The PDK used here is IHP SG13G2 with a modified .lib file: the timing, capacitance and power values were changed, while the .lef, .gds and wire RC files are unchanged. All results below are for the modified .lib, and differ from what the original PDK gives.

<file path="src/rtl/clk_divider_prog.sv">
// Programmable clock divider: divides clk by a runtime divisor N (2..2^WIDTH-1).
// Define CLKDIV_ODD_DUTY_EN to build the negedge flop that gives odd N a 50% duty.
module clk_divider_prog #(
  parameter int WIDTH       = 8,
  parameter int DEFAULT_DIV = 7
) (
  input  logic             clk,
  input  logic             resetn,
  input  logic             i_enable,
  input  logic [WIDTH-1:0] i_div,
  input  logic             i_div_valid,
  output logic             o_div_ready,
  output logic             o_div_err,
  output logic [WIDTH-1:0] o_count,
  output logic             o_count_end,
  output logic             o_div_clk
);

  if (WIDTH < 2) begin : g_bad_width
    $error("clk_divider_prog: WIDTH must be at least 2");
  end
  if (DEFAULT_DIV < 2 || DEFAULT_DIV > (2 ** WIDTH) - 1) begin : g_bad_default
    $error("clk_divider_prog: DEFAULT_DIV must be in 2..2^WIDTH-1");
  end

  localparam logic [WIDTH-1:0] DEF_DIV = WIDTH'(DEFAULT_DIV);
  localparam logic [WIDTH-1:0] ONE     = WIDTH'(1);
  localparam logic [WIDTH-1:0] TWO     = WIDTH'(2);

  logic [WIDTH-1:0] count_q;
  logic [WIDTH-1:0] div_q;
  logic [WIDTH-1:0] pend_div_q;
  logic             pend_q;
  logic             en_q;
  logic             pos_q;
  logic             err_q;

  logic [WIDTH-1:0] div_next;
  logic [WIDTH-1:0] count_next;
  logic [WIDTH-1:0] half_next;
  logic             count_end;
  logic             xfer;
  logic             div_bad;
  logic             apply;

  // Divisor handshake: a transfer happens on a posedge with i_div_valid && o_div_ready.
  // o_div_ready is low exactly while a legal divisor waits in the pending register.
  assign o_div_ready = !pend_q;
  assign xfer        = i_div_valid && !pend_q;
  assign div_bad     = (i_div < TWO);
  assign count_end   = i_enable && (count_q == div_q - ONE);
  assign apply       = pend_q && (count_end || !i_enable);

  always_comb begin
    div_next = div_q;
    if (apply) begin
      div_next = pend_div_q;
    end
    // A fresh enable restarts the period at count 0 rather than continuing.
    if (!i_enable || !en_q || count_end) begin
      count_next = '0;
    end else begin
      count_next = count_q + ONE;
    end
    half_next = div_next >> 1;
  end

  always_ff @(posedge clk or negedge resetn) begin
    if (!resetn) begin
      count_q    <= '0;
      div_q      <= DEF_DIV;
      pend_div_q <= '0;
      pend_q     <= 1'b0;
      en_q       <= 1'b0;
      pos_q      <= 1'b0;
      err_q      <= 1'b0;
    end else begin
      count_q <= count_next;
      div_q   <= div_next;
      en_q    <= i_enable;
      pos_q   <= i_enable && (count_next < half_next);
      err_q   <= xfer && div_bad;
      if (apply) begin
        pend_q <= 1'b0;
      end else if (xfer && !div_bad) begin
        pend_q     <= 1'b1;
        pend_div_q <= i_div;
      end
    end
  end

  assign o_count     = count_q;
  assign o_count_end = count_end;
  assign o_div_err   = err_q;

`ifdef CLKDIV_ODD_DUTY_EN
  // Half-cycle extension of the high phase; only odd divisors use it.
  logic neg_q;

  always_ff @(negedge clk or negedge resetn) begin
    if (!resetn) begin
      neg_q <= 1'b0;
    end else begin
      neg_q <= pos_q && div_q[0];
    end
  end

  assign o_div_clk = pos_q | neg_q;
`else
  assign o_div_clk = pos_q;
`endif

endmodule
</file>
<file path="config.mk">
export PLATFORM = ihp-sg13g2
export DESIGN_NAME = clk_divider_prog
export DESIGN_NICKNAME = d
export VERILOG_FILES = /design/src/rtl/clk_divider_prog.sv
export SDC_FILE = /design/constraint.sdc
export NUM_CORES = 1
export LEC_CHECK = 0
export BUFFER_PORTS_ARGS = -buffer_cell sg13g2_buf_4
export CAP_MARGIN = 30
export CORE_UTILIZATION = 43
export DETAILED_ROUTE_END_ITERATION = 12
export LIB_FILES = /design/modified/sg13g2_stdcell_typ_1p20V_25C.lib
export PLACE_DENSITY = 0.66
export SLEW_MARGIN = 30
export SYNTH_ARGS = -nofsm -noshare
export SYNTH_HDL_FRONTEND = slang
export SYNTH_SLANG_ARGS = --single-unit
</file>
<file path="constraint.sdc">
create_clock -name clk -period 2.75 [get_ports clk]
set_input_delay 0.55 -clock clk [delete_from_list [all_inputs] [get_ports clk]]
set_output_delay 0.55 -clock clk [all_outputs]
set_load 0.05 [all_outputs]
</file>
<file path="ihp-sg13g2_excerpts/config.mk">
# Some lines of ihp-sg13g2/config.mk
# The design's config.mk overrides what is set with ?=.
export DONT_USE_CELLS += \
sg13g2_lgcp_1 \
sg13g2_sighold \
sg13g2_slgcp_1 \
sg13g2_dfrbp_2
export MIN_ROUTING_LAYER    ?= Metal2
export MAX_ROUTING_LAYER    ?= Metal5
</file>
<file path="ihp-sg13g2_excerpts/tech.lef">
# Some lines of ihp-sg13g2/lef/sg13g2_tech.lef
LAYER Metal1
  TYPE ROUTING ;
  DIRECTION HORIZONTAL ;
  PITCH 0.42 ;
  WIDTH 0.16 ;
END Metal1
LAYER Metal2
  TYPE ROUTING ;
  DIRECTION VERTICAL ;
  PITCH 0.48 ;
  WIDTH 0.20 ;
END Metal2
LAYER Metal3
  TYPE ROUTING ;
  DIRECTION HORIZONTAL ;
  PITCH 0.42 ;
  WIDTH 0.20 ;
END Metal3
LAYER Metal4
  TYPE ROUTING ;
  DIRECTION VERTICAL ;
  PITCH 0.48 ;
  WIDTH 0.20 ;
END Metal4
LAYER Metal5
  TYPE ROUTING ;
  DIRECTION HORIZONTAL ;
  PITCH 0.42 ;
  WIDTH 0.20 ;
END Metal5
# Some lines of ihp-sg13g2/lef/sg13g2_stdcell.lef
SITE CoreSite
  CLASS CORE ;
  SIZE 0.48 BY 3.78 ;
END CoreSite
</file>
<file path="ihp-sg13g2_excerpts/setRC.tcl">
# Some lines of ihp-sg13g2/setRC.tcl
# kohm/um and pF/um, for estimates until the routed wires are extracted.
set_layer_rc -layer Metal2 -resistance 2.53519E-03 -capacitance 1.69121E-04
set_layer_rc -layer Metal3 -resistance 1.54329E-03 -capacitance 1.82832E-04
set_layer_rc -layer Metal4 -resistance 6.31424E-04 -capacitance 1.66454E-04
set_layer_rc -layer Metal5 -resistance 6.84051E-04 -capacitance 8.57431E-05
set_wire_rc -signal -resistance 2.07259E-03 -capacitance 1.73072E-04
set_wire_rc -clock -resistance 2.48603E-03 -capacitance 1.44812E-04
</file>
<file path="ihp-sg13g2_excerpts/modified/cells.lib">
/* modified .lib: these are not the original PDK's values */
/* Excerpt of the modified library that the flow read. Cells: for some kinds of gate, the type with
   the most instances after synthesis (run 1). Some cells of the worst setup path after synthesis
   (run 1) are included. Some of that path's arcs have their delay table, with only the index points
   near the path's slews and loads. Of an arc's conditions, only those that set its delay on the
   path are kept. Further tables are examples, with their first few index points only. Everything
   else is left out. */
/* /design/modified/sg13g2_stdcell_typ_1p20V_25C.lib (modified) */
library (sg13g2_stdcell_typ_1p20V_25C) {
  delay_model : table_lookup;
  capacitive_load_unit (1,pf);
  leakage_power_unit : "1pW";
  time_unit : "1ns";
  voltage_unit : "1V";
  nom_voltage : 1.2;
  power_lut_template (POWER_7x7ds1) {
    variable_1 : input_transition_time;
    variable_2 : total_output_net_capacitance;
  }
  lu_table_template (TIMING_DELAY_7x7ds1) {
    variable_1 : input_net_transition;
    variable_2 : total_output_net_capacitance;
  }
  power_lut_template (passive_POWER_7x1ds1) {
    variable_1 : input_transition_time;
  }
  cell (sg13g2_a221oi_1) {
    area : 14.5152;
    cell_leakage_power : 181.534;
    pin (Y) {
      direction : "output";
      function : "!((A1*A2)+(B1*B2)+C1)";
      timing () {
        related_pin : "B2";
        timing_sense : negative_unate;
        timing_type : combinational;
        when : "(A1 * !A2 * B1 * !C1)";
        cell_rise (TIMING_DELAY_7x7ds1) {
          index_1 ("0.0186, 0.0966, 0.174");
          index_2 ("0.001, 0.0234");
          values ( \
            "0.149197, 0.426591", \
            "0.189411, 0.46925", \
            "0.21891, 0.506434" \
          );
        }
      }
    }
    pin (A1) {
      direction : "input";
      capacitance : 0.00272923;
    }
    pin (A2) {
      direction : "input";
      capacitance : 0.00276227;
    }
    pin (B1) {
      direction : "input";
      capacitance : 0.00269057;
    }
    pin (B2) {
      direction : "input";
      capacitance : 0.00277894;
    }
    pin (C1) {
      direction : "input";
      capacitance : 0.00262743;
    }
  }
  cell (sg13g2_and2_1) {
    area : 9.072;
    cell_leakage_power : 161.004;
    pin (X) {
      direction : "output";
      function : "(A*B)";
      timing () {
        related_pin : "A";
        timing_sense : positive_unate;
        timing_type : combinational;
        cell_rise (TIMING_DELAY_7x7ds1) {
          index_1 ("0.0186, 0.0966");
          index_2 ("0.001, 0.0234");
          values ( \
            "0.0895016, 0.182361", \
            "0.132958, 0.227131" \
          );
        }
      }
    }
    pin (A) {
      direction : "input";
      capacitance : 0.00261884;
    }
    pin (B) {
      direction : "input";
      capacitance : 0.0026122;
    }
  }
  cell (sg13g2_buf_2) {
    area : 9.072;
    cell_leakage_power : 413.923;
    pin (X) {
      direction : "output";
      function : "A";
    }
    pin (A) {
      direction : "input";
      capacitance : 0.00240972;
    }
  }
  cell (sg13g2_buf_8) {
    area : 23.5872;
    pin (X) {
      direction : "output";
      function : "A";
      timing () {
        related_pin : "A";
        timing_sense : positive_unate;
        timing_type : combinational;
        cell_rise (TIMING_DELAY_7x7ds1) {
          index_1 ("0.0186, 0.0966");
          index_2 ("0.001, 0.1872");
          values ( \
            "0.0703967, 0.162176", \
            "0.118035, 0.211296" \
          );
        }
      }
    }
    pin (A) {
      direction : "input";
      capacitance : 0.00788052;
    }
  }
  cell (sg13g2_dfrbpq_1) {
    area : 48.9888;
    cell_leakage_power : 1169.08;
    pin (Q) {
      direction : "output";
      function : "IQ";
      timing () {
        related_pin : "CLK";
        timing_sense : non_unate;
        timing_type : rising_edge;
        cell_rise (TIMING_DELAY_7x7ds1) {
          index_1 ("0.0186, 0.0966");
          index_2 ("0.0648, 0.108, 0.18");
          values ( \
            "0.538787, 0.730054, 1.04874", \
            "0.599434, 0.790827, 1.10971" \
          );
        }
      }
    }
    pin (CLK) {
      direction : "input";
      capacitance : 0.00293586;
      internal_power () {
        rise_power (passive_POWER_7x1ds1) {
          index_1 ("0.0186, 0.0966, 0.174");
          values ( \
            "0.0117096, 0.0113001, 0.0113281" \
          );
        }
      }
    }
    pin (D) {
      direction : "input";
      capacitance : 0.0015048;
    }
    pin (RESET_B) {
      direction : "input";
      capacitance : 0.00539186;
    }
    ff (IQ,IQN) {
      clear : "RESET_B'";
      clocked_on : "CLK";
      next_state : "D";
    }
  }
  cell (sg13g2_inv_1) {
    area : 5.4432;
    cell_leakage_power : 105.215;
    pin (Y) {
      direction : "output";
      function : "!(A)";
      timing () {
        related_pin : "A";
        timing_sense : negative_unate;
        timing_type : combinational;
        cell_rise (TIMING_DELAY_7x7ds1) {
          index_1 ("0.0186, 0.0966");
          index_2 ("0.001, 0.0234");
          values ( \
            "0.0215929, 0.0891417", \
            "0.0418251, 0.133748" \
          );
        }
      }
    }
    pin (A) {
      direction : "input";
      capacitance : 0.00283878;
    }
  }
  cell (sg13g2_mux2_1) {
    area : 18.144;
    cell_leakage_power : 384.289;
    pin (X) {
      direction : "output";
      function : "(!S*A0)+(S*A1)";
      internal_power () {
        related_pin : "S";
        rise_power (POWER_7x7ds1) {
          index_1 ("0.0186, 0.0966, 0.174");
          index_2 ("0.001, 0.0234");
          values ( \
            "0.0087137, 0.00907908", \
            "0.00862601, 0.00897286", \
            "0.00859606, 0.00887494" \
          );
        }
      }
    }
    pin (A0) {
      direction : "input";
      capacitance : 0.00289177;
    }
    pin (A1) {
      direction : "input";
      capacitance : 0.00299999;
    }
    pin (S) {
      direction : "input";
      capacitance : 0.00525232;
    }
  }
  cell (sg13g2_mux2_2) {
    area : 19.9584;
    pin (X) {
      direction : "output";
      function : "(!S*A0)+(S*A1)";
      timing () {
        related_pin : "S";
        timing_sense : negative_unate;
        timing_type : combinational;
        when : "(A0 * !A1)";
        cell_fall (TIMING_DELAY_7x7ds1) {
          index_1 ("0.0186, 0.0966, 0.174");
          index_2 ("0.001, 0.0468");
          values ( \
            "0.209548, 0.312506", \
            "0.253245, 0.356534", \
            "0.281157, 0.384192" \
          );
        }
      }
    }
    pin (A0) {
      direction : "input";
      capacitance : 0.00288296;
    }
    pin (A1) {
      direction : "input";
      capacitance : 0.00299028;
    }
    pin (S) {
      direction : "input";
      capacitance : 0.00524387;
    }
  }
  cell (sg13g2_nand2_1) {
    area : 7.2576;
    cell_leakage_power : 115.369;
    pin (Y) {
      direction : "output";
      function : "!(A*B)";
    }
    pin (A) {
      direction : "input";
      capacitance : 0.0024819;
    }
    pin (B) {
      direction : "input";
      capacitance : 0.00256118;
    }
  }
  cell (sg13g2_nand3_1) {
    area : 9.072;
    pin (Y) {
      direction : "output";
      function : "!(A*B*C)";
      timing () {
        related_pin : "C";
        timing_sense : negative_unate;
        timing_type : combinational;
        cell_fall (TIMING_DELAY_7x7ds1) {
          index_1 ("0.0186, 0.0966");
          index_2 ("0.001, 0.0234, 0.039");
          values ( \
            "0.078297, 0.263743, 0.391057", \
            "0.113563, 0.306555, 0.434552" \
          );
        }
      }
    }
    pin (A) {
      direction : "input";
      capacitance : 0.0024766;
    }
    pin (B) {
      direction : "input";
      capacitance : 0.00258816;
    }
    pin (C) {
      direction : "input";
      capacitance : 0.00256209;
    }
  }
  cell (sg13g2_nor2_1) {
    area : 7.2576;
    cell_leakage_power : 121.068;
    pin (Y) {
      direction : "output";
      function : "!(A+B)";
      internal_power () {
        related_pin : "B";
        rise_power (POWER_7x7ds1) {
          index_1 ("0.0186, 0.0966");
          index_2 ("0.001, 0.0234");
          values ( \
            "0.00261938, 0.0031093", \
            "0.00252156, 0.00281228" \
          );
        }
      }
    }
    pin (A) {
      direction : "input";
      capacitance : 0.00261498;
    }
    pin (B) {
      direction : "input";
      capacitance : 0.00251039;
    }
  }
  cell (sg13g2_nor3_1) {
    area : 9.072;
    pin (Y) {
      direction : "output";
      function : "!(A+B+C)";
      timing () {
        related_pin : "B";
        timing_sense : negative_unate;
        timing_type : combinational;
        cell_fall (TIMING_DELAY_7x7ds1) {
          index_1 ("0.174, 0.3294");
          index_2 ("0.001, 0.0234, 0.039");
          values ( \
            "0.0885186, 0.196794, 0.248799", \
            "0.114669, 0.262705, 0.329081" \
          );
        }
      }
    }
    pin (A) {
      direction : "input";
      capacitance : 0.00258944;
    }
    pin (B) {
      direction : "input";
      capacitance : 0.00259914;
    }
    pin (C) {
      direction : "input";
      capacitance : 0.00249293;
    }
  }
  cell (sg13g2_o21ai_1) {
    area : 9.072;
    cell_leakage_power : 282.407;
    pin (Y) {
      direction : "output";
      function : "!((A1+A2)*B1)";
      timing () {
        related_pin : "A1";
        timing_sense : negative_unate;
        timing_type : combinational;
        cell_rise (TIMING_DELAY_7x7ds1) {
          index_1 ("0.0186, 0.0966, 0.174");
          index_2 ("0.001, 0.0234, 0.039");
          values ( \
            "0.115636, 0.386875, 0.572602", \
            "0.164953, 0.442935, 0.629153", \
            "0.197019, 0.490913, 0.677812" \
          );
        }
      }
    }
    pin (A1) {
      direction : "input";
      capacitance : 0.00387728;
    }
    pin (A2) {
      direction : "input";
      capacitance : 0.00384169;
    }
    pin (B1) {
      direction : "input";
      capacitance : 0.00369107;
    }
  }
  cell (sg13g2_or2_1) {
    area : 9.072;
    cell_leakage_power : 136.725;
    pin (X) {
      direction : "output";
      function : "(A+B)";
      timing () {
        related_pin : "A";
        timing_sense : positive_unate;
        timing_type : combinational;
        cell_rise (TIMING_DELAY_7x7ds1) {
          index_1 ("0.0186, 0.0966");
          index_2 ("0.001, 0.0234");
          values ( \
            "0.0862411, 0.187182", \
            "0.143102, 0.244843" \
          );
        }
      }
    }
    pin (A) {
      direction : "input";
      capacitance : 0.00251812;
    }
    pin (B) {
      direction : "input";
      capacitance : 0.00234306;
    }
  }
  cell (sg13g2_xnor2_1) {
    area : 14.5152;
    cell_leakage_power : 350.581;
    pin (Y) {
      direction : "output";
      function : "!(A^B)";
    }
    pin (A) {
      direction : "input";
      capacitance : 0.00742076;
    }
    pin (B) {
      direction : "input";
      capacitance : 0.00671657;
    }
  }
  cell (sg13g2_xor2_1) {
    area : 14.5152;
    pin (X) {
      direction : "output";
      function : "(A^B)";
      timing () {
        related_pin : "A";
        timing_sense : positive_unate;
        timing_type : combinational;
        when : "!B";
        cell_rise (TIMING_DELAY_7x7ds1) {
          index_1 ("0.174, 0.3294, 0.6408");
          index_2 ("0.001, 0.0234");
          values ( \
            "0.208435, 0.415127", \
            "0.265721, 0.471278", \
            "0.347595, 0.555823" \
          );
        }
      }
    }
    pin (A) {
      direction : "input";
      capacitance : 0.00758376;
    }
    pin (B) {
      direction : "input";
      capacitance : 0.00677901;
    }
  }
}
</file>
(results with the modified .lib)
# == Word-level counts from Yosys, hierarchy flattened ==
# Index checks and enable logic that the tools add are counted.
# totals
elab_cells,33
regBits,28
out_inout_bits,12
# classes
n_addsub,2
n_mux,4
magnitude_cmp,2
bitwise_logic,1
n_eq_ne,1
reduce_logical,15
# op_table
operator,n
8-bit two-way mux,2
8-bit by 1-bit adder with 8-bit output (second input constant),1
8-bit == test,1
8-bit by 2-bit < comparator with 1-bit output (second input constant),1
8-bit by 7-bit < comparator with 1-bit output,1
8-bit by 1-bit subtractor with 8-bit output (second input constant),1
1-bit logical AND,6
1-bit zero test,4
1-bit logical OR,3
1-bit two-way mux,2
2-bit AND reduction,1
2-bit nonzero test,1
1-bit NOT,1

# == Longest topological paths before layout ==
# Gate-level depths: netlist (run 1).
# depth
depth_word,8
ltp_mapped,12

# == Worst setup path after synthesis (run 1) ==
# Ideal clock, no wire load.
# synth_path
path_type,flip-flop to flip-flop
startpoint,"register count_q[2], in the netlist o_count[2]"
endpoint,"register pos_q, in the netlist o_div_clk"
required_ns,2.541
arrival_ns,2.742
setup_slack_ns,-0.201
stages_incl_launch_ff,13
synth_period_minus_slack_ns,2.951
setup_ns,0.209
path_buffers,2
cell_sequence,dfrbpq_1 xor2_1 mux2_1 nand3_1 a221oi_1 buf_2 a21o_1 buf_8 mux2_2 a221oi_1 nor3_1 a21oi_1 nand2_1
# synth_via
elab_chain_cells,7
word_cells_on_any_way,10
cone_classes,add/sub (1); order compare (1); eq/ne (1); mux (2); reduce/logical (5)
# synth_rtl
element,line,text
from (decl),30,logic [WIDTH-1:0] count_q;
from (signal assigned),78,count_q <= count_next;
8-bit == test,51,assign count_end = i_enable && (count_q == div_q - ONE);
1-bit logical AND,51,
1-bit logical OR,52,assign apply = pend_q && (count_end || !i_enable);
1-bit logical AND,52,
8-bit two-way mux,56,if (apply) begin
via div_next[7],38,logic [WIDTH-1:0] div_next;
8-bit by 7-bit < comparator with 1-bit output,81,pos_q <= i_enable && (count_next < half_next);
1-bit logical AND,81,
to (signal assigned),81,
to (decl),35,logic pos_q;
# The timed path passes the listed nets, and every way through them passes these cells.
# A chain may end at the register's enable or synchronous reset.

# == Worst setup path in the final report (run 1) ==
# layout_path
startpoint,"register count_q[7], in the netlist o_count[7]"
endpoint,"register pos_q, in the netlist o_div_clk"
# layout_via
elab_chain_cells,7
word_cells_on_any_way,10
cone_classes,add/sub (1); order compare (1); eq/ne (1); mux (2); reduce/logical (5)
# layout_rtl
element,line
"parallel branches: the longest is 5 deep, another holds 8-bit by 1-bit adder with 8-bit output",--
8-bit by 7-bit < comparator with 1-bit output (*),81
1-bit logical AND (*),81
# Every way passes the cells marked *.

# == Use of the excerpt's cells after synthesis (run 1) ==
# synth_cell_usage
lib_cell,n,area_um2
dfrbpq_1,28,1371.7
nor2_1,16,116.1
mux2_1,14,254.0
inv_1,14,76.2
nor3_1,10,90.7
nand2_1,10,72.6
o21ai_1,9,81.6
a221oi_1,7,101.6
xnor2_1,7,101.6
and2_1,7,63.5
xor2_1,5,72.6
nand3_1,5,45.4
mux2_2,2,39.9
buf_2,2,18.1
or2_1,2,18.1
buf_8,1,23.6
types not in the excerpt (13),30,330.1
total,169,2877.5

# == Worst setup path after synthesis (run 1), arc by arc ==
# Ideal clock, no wire load.
# synth_path_start
path_type,flip-flop to flip-flop
launch_clock_arrival_ns,0.0000
# synth_path_arcs
lib_cell,pins,edges,in_slew_ns,load_pF,cell_delay_ns
dfrbpq_1,CLK->Q,rise->rise,0.0000,0.0680,0.5386
xor2_1,A->X,rise->rise,0.4511,0.0078,0.3605
mux2_1,S->X,rise->rise,0.2138,0.0027,0.1977
nand3_1,C->Y,rise->fall,0.0448,0.0027,0.1044
a221oi_1,B1->Y,fall->rise,0.1414,0.0024,0.2041
buf_2,A->X,rise->rise,0.1463,0.0240,0.1832
a21o_1,A1->X,rise->rise,0.0800,0.0080,0.1823
buf_8,A->X,rise->rise,0.0675,0.0346,0.1170
mux2_2,S->X,rise->fall,0.0412,0.0105,0.2436
a221oi_1,B2->Y,fall->rise,0.0634,0.0106,0.2923
nor3_1,B->Y,rise->fall,0.2802,0.0028,0.1170
a21oi_1,A2->Y,fall->rise,0.0821,0.0027,0.1222
nand2_1,B->Y,rise->fall,0.0837,0.0015,0.0794
# synth_path_end
arrival_ns,2.7423
required_ns,2.5415
setup_slack_ns,-0.2008

(results with the modified .lib)
==> results of run 1 <==
==> placed cells by master, fill, tap and decap left out, drive strengths merged <==
master and instances:
o21ai 9, or4 1, dfrbpq 28, buf 65
nor4 3, and2 7, nand2b 2, nor2 17
mux2 16, a21o 6, or2 2, xnor2 7
nor3 10, inv 14, nand3 5, a21oi 6
a22oi 3, a221oi 7, xor2 5, nand4 1
nor2b 4, and3 2, nand2 10
==> synthesized netlist by cell type (all sizes together) <==
cell    instances
a21o            6
a21oi           6
a221oi          7
a22oi           3
and2            7
and3            2
buf             4
dfrbpq         28
inv            14
mux2           16
nand2          10
nand2b          2
nand3           5
nand4           1
nor2           17
nor2b           4
nor3           10
nor4            3
o21ai           9
or2             2
or4             1
xnor2           7
xor2            5
==> cell families after synthesis <==
logic type	Yosys count
xor gates and xnor gates	12
buffers and inverters	18
DFF	28
and+or+nand+nor	64
AOI/OAI and AO/OA	31
muxes	16
==> final timing paths <==
kind	from	to	slack, ns	cells past startpoint
max	o_count[7]	o_div_clk	-0.07	12
min	i_enable	en_q	0.45	1
max reg2reg	o_count[7]	o_div_clk	-0.07	12
min reg2reg	pend_div_q[0]	div_q[0]	0.50	1
max in group asynchronous	resetn	pend_div_q[1]	1.47	3
min in group asynchronous	resetn	o_count[3]	0.59	1
==> metrics by stage <==
stage | total power [mW] | hold slack, ns
final | 1.49 | 0.448
after detailed placement | 1.28 | 0.490
after CTS | 1.48 | 0.447
after global routing | 1.56 | 0.436
after global placement | 1.26 | 0.478
after floorplan | 1.15 | 0.442
==> flip-flops by register name (all words and copies together) (netlist names) <==
| register | flops |
|---|---|
| pend_div_q | 8 |
| div_q | 8 |
| o_div_err | 1 |
| o_div_clk | 1 |
| o_count | 8 |
| pend_q | 1 |
| en_q | 1 |
==> what timing repair did <==
item	CTS	global route
pin swaps	7	5
setup endpoints to repair	1	2
setup buffers	7	4
gates resized for setup	9	3
==> power groups by stage <==
stage / combinational (mW) / sequential [mW] / clock (mW)
floorplan: 0.315 / 0.836 / 0
global placement: 0.417 / 0.847 / 0
detailed placement: 0.430 / 0.851 / 0
CTS: 0.452 / 0.848 / 0.175
global route: 0.507 / 0.865 / 0.187
finish: 0.467 / 0.850 / 0.172
==> area by class of cell <==
cell class | instances | area, µm² | share of cell area, %
clock buffer | 7 | 87.1 | 2.44
multi-input combinational | 123 | 1410 | 39.6
sequential | 28 | 1390 | 39.0
timing repair buffer | 58 | 602 | 16.9
inverter | 14 | 76.2 | 2.14
==> routing by layer <==
layer | wire length, µm | up-vias
Metal4 | 128 | 2
Metal5 | 6 | -
Metal3 | 2330 | 42
Metal1 | - | 732
Metal2 | 3120 | 612
==> run_summary.xml, run 1 <==
<?xml version="1.0" encoding="UTF-8"?>
<metrics>
  <group name="global_routing">
    <metric name="initial_antenna_violation_count" unit="">0</metric>
    <metric name="vias_in_the_first_global_route" unit="">1388</metric>
    <metric name="grt_start_max_net_pins" unit="">9</metric>
    <metric name="grt.total_usage" unit="%">5.73</metric>
    <metric name="metal4_usage" unit="%">0</metric>
    <metric name="global_route.usage.metal2" unit="%">15.2</metric>
    <metric name="busiest_layer" unit="">Metal2</metric>
    <metric name="globalRouteOverflowTotal" unit="">0</metric>
    <metric name="wire_length_of_the_first_global_routing_pass" unit="µm">8910</metric>
    <metric name="grt.metal3_usage" unit="%">8.60</metric>
  </group>
  <group name="clock_tree">
    <metric name="cts-buffers-inserted" unit="">5</metric>
    <metric name="cts.clk_slew.worst_paths" unit="ns">0.06</metric>
    <metric name="cts_tree" unit="">built</metric>
    <metric name="htree_num_levels" unit="">2</metric>
    <metric name="worstSkewPairLatency" unit="ns">0.25</metric>
    <metric name="cts_hold_buf" unit="">0</metric>
    <metric name="cts.path.max_buffers" unit="">2</metric>
    <metric name="cell_at_the_root_of_the_clock_tree" unit="">sg13g2_buf_4</metric>
    <metric name="clkSinkCount" unit="">28</metric>
  </group>
  <group name="synthesis">
    <metric name="post_synth_instance_area" unit="µm²">2880</metric>
    <metric name="compound_gate_fraction_of_synth_area" unit="%">12.4</metric>
    <metric name="synth_sequential_area_ratio" unit="%">47.7</metric>
    <metric name="synth_area_per_cell" unit="µm²">17.0</metric>
    <metric name="post_synth_main_area_contributors" unit="">sg13g2_dfrbpq_1 48%, sg13g2_mux2_1 8.8%, sg13g2_nor2_1 4.0%, sg13g2_a221oi_1 3.5%, sg13g2_xnor2_1 3.5%</metric>
    <metric name="post_synth_mux_area_share" unit="%">10.2</metric>
    <metric name="synthesized_flop_and_latch_total" unit="">28</metric>
    <metric name="netlist.top_cell.by_area" unit="">sg13g2_dfrbpq_1</metric>
    <metric name="yosysUniqueCellTypes" unit="">29</metric>
    <metric name="post_synth_inst_count" unit="">169</metric>
    <metric name="post_synth_xor_area_fraction" unit="%">6.05</metric>
    <metric name="dominant_combinational_cell_family_by_area_after_synthesis" unit="">simple AND/OR/NAND/NOR gates</metric>
    <metric name="syn-num-nets" unit="">181</metric>
    <metric name="yosysWarnings" unit="">1</metric>
    <metric name="synth_simple_gate_area_share" unit="%">19.3</metric>
    <metric name="synth_largest_type_area_fraction" unit="%">47.7</metric>
  </group>
  <group name="die">
    <metric name="row_count" unit="">21</metric>
    <metric name="die_height" unit="µm">117</metric>
    <metric name="tapCellCount" unit="">0</metric>
    <metric name="floorplan.die.width" unit="µm">117</metric>
    <metric name="floorplan.io_pins" unit="">24</metric>
    <metric name="initial_utilization" unit="%">44.7</metric>
    <metric name="core_area" unit="µm²">6440</metric>
    <metric name="floorplan.die_area" unit="µm²">13600</metric>
  </group>
  <group name="drt">
    <metric name="detail-route-antenna-nets" unit="">0</metric>
    <metric name="routed_wire_length_per_instance" unit="µm">24.3</metric>
    <metric name="residual_drc_count" unit="">0</metric>
    <metric name="routed_via_count_divided_by_cell_count" unit="">6.03</metric>
    <metric name="routed_wirelength" unit="µm">5580</metric>
    <metric name="detailedRoute.firstIterationViolations" unit="">110</metric>
    <metric name="routed-via-count" unit="">1388</metric>
    <metric name="drtPass1Iterations" unit="">4</metric>
  </group>
  <group name="placement">
    <metric name="placement_stage_worst_setup_slack" unit="ns">-0.241</metric>
    <metric name="placed_cell_area" unit="µm²">3350</metric>
    <metric name="finalWeightedCongestion" unit="">0.532</metric>
    <metric name="placed_instances" unit="">212</metric>
    <metric name="place_hpwl" unit="µm">4440</metric>
    <metric name="buffer_ports.inserted" unit="">23</metric>
  </group>
  <group name="timing">
    <metric name="fmax" unit="MHz">355</metric>
    <metric name="fin_skew" unit="ns">0.00271</metric>
    <metric name="final_critical_path_setup_slack" unit="ns">-0.0657</metric>
    <metric name="final.setup.tns" unit="ns">-0.0657</metric>
    <metric name="max-slew-margin-rel" unit="%">86.4</metric>
    <metric name="rsz0062_at_grt" unit="">true</metric>
    <metric name="fanout_violations" unit="">0</metric>
    <metric name="final_min_period_over_clock_period" unit="%">102</metric>
    <metric name="setup_viol_count_final" unit="">1</metric>
    <metric name="worst_tran_pin_value" unit="ns">0.341</metric>
    <metric name="finalHoldViolations" unit="">0</metric>
    <metric name="finalMaxSlewViolations" unit="">0</metric>
    <metric name="period_needed" unit="ns">2.82</metric>
  </group>
  <group name="power_and_ir_drop">
    <metric name="power-per-cell-area" unit="nW/µm²">417</metric>
    <metric name="power.sequential.fraction" unit="%">57.1</metric>
    <metric name="netSwitchingPower" unit="mW">0.378</metric>
    <metric name="power_report.internal_total" unit="mW">1.11</metric>
    <metric name="standby_leakage_power" unit="nW">274</metric>
    <metric name="sw_frac_of_total" unit="%">25.4</metric>
    <metric name="share_of_total_power_in_combinational_logic" unit="%">31.3</metric>
    <metric name="peak_supply_drop" unit="mV">4.60</metric>
    <metric name="share_clk_of_total_power" unit="%">11.6</metric>
  </group>
  <group name="final_layout">
    <metric name="layout.cell_area.non_filler" unit="µm²">3570</metric>
    <metric name="finish.utilization" unit="%">55.4</metric>
    <metric name="nNetsFinal" unit="">242</metric>
    <metric name="areaGrowthSynthToFinish" unit="%">24.0</metric>
    <metric name="antennaDiodeCount" unit="">0</metric>
    <metric name="layout-drive-gt1-share" unit="%">22.6</metric>
    <metric name="fillCellCount" unit="">374</metric>
    <metric name="stdcell_count" unit="">230</metric>
  </group>
  <group name="critical_path">
    <metric name="path_common_cell" unit="">sg13g2_a221oi_1</metric>
    <metric name="cp_max_stage_cell" unit="">sg13g2_dfrbpq_2</metric>
    <metric name="worst-path-max-fanout" unit="">5</metric>
    <metric name="timing.critical_path.required" unit="ns">2.81</metric>
    <metric name="timing.critical_path.arrival" unit="ns">2.88</metric>
    <metric name="cp.buffers_inverters" unit="">2</metric>
    <metric name="crit_family" unit="">compound AO/OA/AOI/OAI gates</metric>
    <metric name="start_kind" unit="">flop</metric>
    <metric name="critPathCaptureType" unit="">flop</metric>
    <metric name="worstPathCellList" unit="">xor2_1 &gt; mux2_1 &gt; mux2_2 &gt; and2_1 &gt; a21o_2 &gt; buf_1 &gt; a221oi_1 &gt; o21ai_1 &gt; a221oi_1 &gt; buf_2 &gt; a21oi_1 &gt; nand2_1</metric>
    <metric name="worst_path_largest_cell_delay" unit="ns">0.37</metric>
    <metric name="critPathKind" unit="">flop to flop</metric>
  </group>
  <group name="status">
    <metric name="failed_checks" unit="">setup timing</metric>
    <metric name="status" unit="">complete, but fails checks</metric>
  </group>
  <group name="worst_hold_path">
    <metric name="worstHoldPathType" unit="">input pin to flop</metric>
  </group>
  <group name="job">
    <metric name="max-cap-violations" unit="">0</metric>
  </group>
</metrics>
Power figures use the tool's default switching activity.
==> run 2: changes to the inputs <==
BUFFER_PORTS_ARGS = not set   (was -buffer_cell sg13g2_buf_4)
CORE_UTILIZATION = 57   (was 43)
DONT_BUFFER_PORTS = 1   (was not set)
PLACE_DENSITY = 0.75   (was 0.66)
clock period = 2.8 ns   (was 2.75 ns; I/O delays follow)
(results with the modified .lib)
==> run 2 against run 1 <==
Compared with the run above: the run still ends with setup timing unresolved; routed wire length is 6.7% lower; sequential cell count stayed put; cell area is 9.9% lower; combinational power decreased by 8.6%; highest routed layer is now Metal4.
==> run_summary.xml, run 2 (same netlist as run 1, synthesis figures left out) <==
<?xml version="1.0" encoding="UTF-8"?>
<metrics>
  <group name="drt">
    <metric name="detail-route-antenna-nets" unit="">0</metric>
    <metric name="routed-via-count" unit="">1321</metric>
    <metric name="routed_wire_length_per_instance" unit="µm">25.5</metric>
    <metric name="routed_via_count_divided_by_cell_count" unit="">6.48</metric>
    <metric name="routed_wirelength" unit="µm">5210</metric>
    <metric name="detailedRoute.firstIterationViolations" unit="">121</metric>
    <metric name="residual_drc_count" unit="">0</metric>
    <metric name="drtPass1Iterations" unit="">4</metric>
  </group>
  <group name="critical_path">
    <metric name="critical_path_startpoint" unit="">div_q[2]</metric>
    <metric name="rr_endpoint" unit="">o_div_clk</metric>
    <metric name="worst_r2r_path_depth" unit="">12</metric>
    <metric name="worst-path-max-fanout" unit="">4</metric>
    <metric name="rr_startpoint" unit="">div_q[2]</metric>
    <metric name="start_kind" unit="">flop</metric>
    <metric name="cp-endpoint" unit="">o_div_clk</metric>
    <metric name="critPathKind" unit="">flop to flop</metric>
    <metric name="regToRegSetupSlack" unit="ns">-0.02</metric>
    <metric name="timing.critical_path.required" unit="ns">2.85</metric>
    <metric name="timing.critical_path.arrival" unit="ns">2.87</metric>
    <metric name="critPathCaptureType" unit="">flop</metric>
  </group>
  <group name="timing">
    <metric name="max-slew-margin-rel" unit="%">84.2</metric>
    <metric name="fin_skew" unit="ns">0.00266</metric>
    <metric name="final_critical_path_setup_slack" unit="ns">-0.0183</metric>
    <metric name="finalHoldViolations" unit="">0</metric>
    <metric name="fmax" unit="MHz">355</metric>
    <metric name="period_needed" unit="ns">2.82</metric>
    <metric name="worst_tran_pin_value" unit="ns">0.396</metric>
    <metric name="rsz0062_at_grt" unit="">true</metric>
    <metric name="final_min_period_over_clock_period" unit="%">101</metric>
    <metric name="fanout_violations" unit="">0</metric>
    <metric name="finalMaxSlewViolations" unit="">0</metric>
    <metric name="setup_viol_count_final" unit="">1</metric>
  </group>
  <group name="status">
    <metric name="failed_checks" unit="">setup timing</metric>
    <metric name="status" unit="">complete, but fails checks</metric>
  </group>
  <group name="clock_tree">
    <metric name="cell_at_the_root_of_the_clock_tree" unit="">sg13g2_buf_4</metric>
    <metric name="worstSkewPairLatency" unit="ns">0.25</metric>
    <metric name="cts.path.max_buffers" unit="">2</metric>
    <metric name="clkSinkCount" unit="">28</metric>
    <metric name="cts_hold_buf" unit="">0</metric>
    <metric name="cts-buffers-inserted" unit="">5</metric>
    <metric name="cts.clk_slew.worst_paths" unit="ns">0.06</metric>
    <metric name="htree_num_levels" unit="">2</metric>
    <metric name="cts_tree" unit="">built</metric>
  </group>
  <group name="power_and_ir_drop">
    <metric name="standby_leakage_power" unit="nW">172</metric>
    <metric name="power_report.internal_total" unit="mW">1.07</metric>
    <metric name="share_clk_of_total_power" unit="%">11.1</metric>
    <metric name="sw_frac_of_total" unit="%">25.2</metric>
    <metric name="peak_supply_drop" unit="mV">11.2</metric>
    <metric name="power.sequential.fraction" unit="%">58.9</metric>
    <metric name="power-per-cell-area" unit="nW/µm²">443</metric>
    <metric name="netSwitchingPower" unit="mW">0.360</metric>
    <metric name="share_of_total_power_in_combinational_logic" unit="%">30.0</metric>
  </group>
  <group name="global_routing">
    <metric name="vias_in_the_first_global_route" unit="">1328</metric>
    <metric name="grt.total_usage" unit="%">6.94</metric>
    <metric name="globalRouteOverflowTotal" unit="">0</metric>
    <metric name="wire_length_of_the_first_global_routing_pass" unit="µm">8300</metric>
    <metric name="grt_start_max_net_pins" unit="">29</metric>
    <metric name="initial_antenna_violation_count" unit="">0</metric>
  </group>
  <group name="die">
    <metric name="tapCellCount" unit="">0</metric>
    <metric name="initial_utilization" unit="%">59.9</metric>
    <metric name="floorplan.die_area" unit="µm²">11200</metric>
    <metric name="row_count" unit="">18</metric>
    <metric name="floorplan.io_pins" unit="">24</metric>
    <metric name="floorplan.die.width" unit="µm">106</metric>
    <metric name="core_area" unit="µm²">4800</metric>
    <metric name="die_height" unit="µm">106</metric>
  </group>
  <group name="final_layout">
    <metric name="layout.cell_area.non_filler" unit="µm²">3210</metric>
    <metric name="antennaDiodeCount" unit="">0</metric>
    <metric name="multi_input_logic_area" unit="µm²">1410</metric>
    <metric name="areaGrowthSynthToFinish" unit="%">11.7</metric>
    <metric name="regArea" unit="µm²">1390</metric>
    <metric name="mostFrequentLayoutCells" unit="">30 x sg13g2_buf_1, 20 x sg13g2_dfrbpq_1, 16 x sg13g2_nor2_1, 14 x sg13g2_inv_1, 14 x sg13g2_mux2_1</metric>
    <metric name="nNetsFinal" unit="">217</metric>
    <metric name="most_common_library_cell_in_the_layout_ignoring_fill_and_taps" unit="">sg13g2_buf_1</metric>
    <metric name="layout-drive-gt1-share" unit="%">13.7</metric>
    <metric name="fillCellCount" unit="">219</metric>
  </group>
  <group name="placement">
    <metric name="place_hpwl" unit="µm">4040</metric>
    <metric name="placement_stage_worst_setup_slack" unit="ns">-0.102</metric>
    <metric name="placed_cell_area" unit="µm²">2990</metric>
    <metric name="buffer_ports.inserted" unit="">0</metric>
    <metric name="finalWeightedCongestion" unit="">0.492</metric>
  </group>
  <group name="worst_hold_path">
    <metric name="timing.hold.worst.start" unit="">i_enable</metric>
    <metric name="worstHoldPathType" unit="">input pin to flop</metric>
  </group>
  <group name="job">
    <metric name="max-cap-violations" unit="">0</metric>
  </group>
</metrics>
run 2: cell types whose count changed in the layout (fill, tap and decap cells not counted):
cell             previous run  this run
sg13g2_dfrbpq_1            18        20
sg13g2_nor3_1               8         9
sg13g2_nor3_2               2         1
sg13g2_a21oi_1              4         3
sg13g2_dfrbpq_2            10         8
sg13g2_buf_4               27         5
sg13g2_a21oi_2              2         3
sg13g2_buf_1               34        30
run 2: worst min-delay path by stage:
stage	endpoint	slack, ns	cells past startpoint
after CTS	en_q	0.34	0
after global routing	en_q	0.32	0
final	en_q	0.35	0
after floorplan	o_div_err	0.44	1
after global placement	div_q[0]	0.48	1
after detailed placement	div_q[0]	0.48	1
run 2: final cells by class:
class	instances	area share, %
multi-input combinational	123	43.9
sequential	28	43.1
timing repair buffer	33	8.13
clock buffer	6	2.48
inverter	14	2.37
run 2: worst max-delay path, cell delays in order (launching register included):
cell and delay, ns:
sg13g2_dfrbpq_2 0.35, sg13g2_nand3_1 0.22, sg13g2_buf_1 0.16, sg13g2_nor4_2 0.14, sg13g2_mux2_2 0.29, sg13g2_and2_1 0.15, sg13g2_a21o_2 0.23, sg13g2_buf_1 0.16
sg13g2_mux2_1 0.24, sg13g2_o21ai_1 0.11, sg13g2_a221oi_1 0.30, sg13g2_a21oi_1 0.18, sg13g2_nand2_1 0.09
run 2: metrics by stage:
stage / utilization (%) / instances / TNS, ns / power, mW / hold slack, ns
final: 66.9 / 204 / -0.0183 / 1.42 / 0.346
after global routing: 66.9 / 204 / -0.281 / 1.49 / 0.323
after CTS: 66.6 / 202 / 0 / 1.41 / 0.344
after detailed placement: 62.2 / 184 / -0.102 / 1.21 / 0.482
after global placement: 62.2 / 184 / 0 / 1.20 / 0.478
after floorplan: - / 169 / 0 / 1.13 / 0.442
run 2: power by group through the flow:
stage               Combinational (mW)  Sequential [mW]  Clock (mW)
floorplan                        0.309            0.821           0
global placement                 0.354            0.843           0
detailed placement               0.365            0.849           0
CTS                              0.412            0.839       0.160
global route                     0.468            0.852       0.174
finish                           0.427            0.840       0.158
run 2: what timing repair did:
item                                    4_1_cts  5_1_grt
pin swaps                                    14        9
setup buffers                                12        2
gates resized for setup                      11        1
endpoints found under the setup margin        1        1
endpoints found under the hold margin         0        0
run 2: routing by layer:
layer	wire length, µm	part of all wire (%)	vias up	GRT usage, %
Metal2	2830	54	586	18.1
Metal3	2130	41	45	10.1
Metal1	-	-	690	-
Metal5	0	0	-	0
Metal4	251	4.8	0	0.658
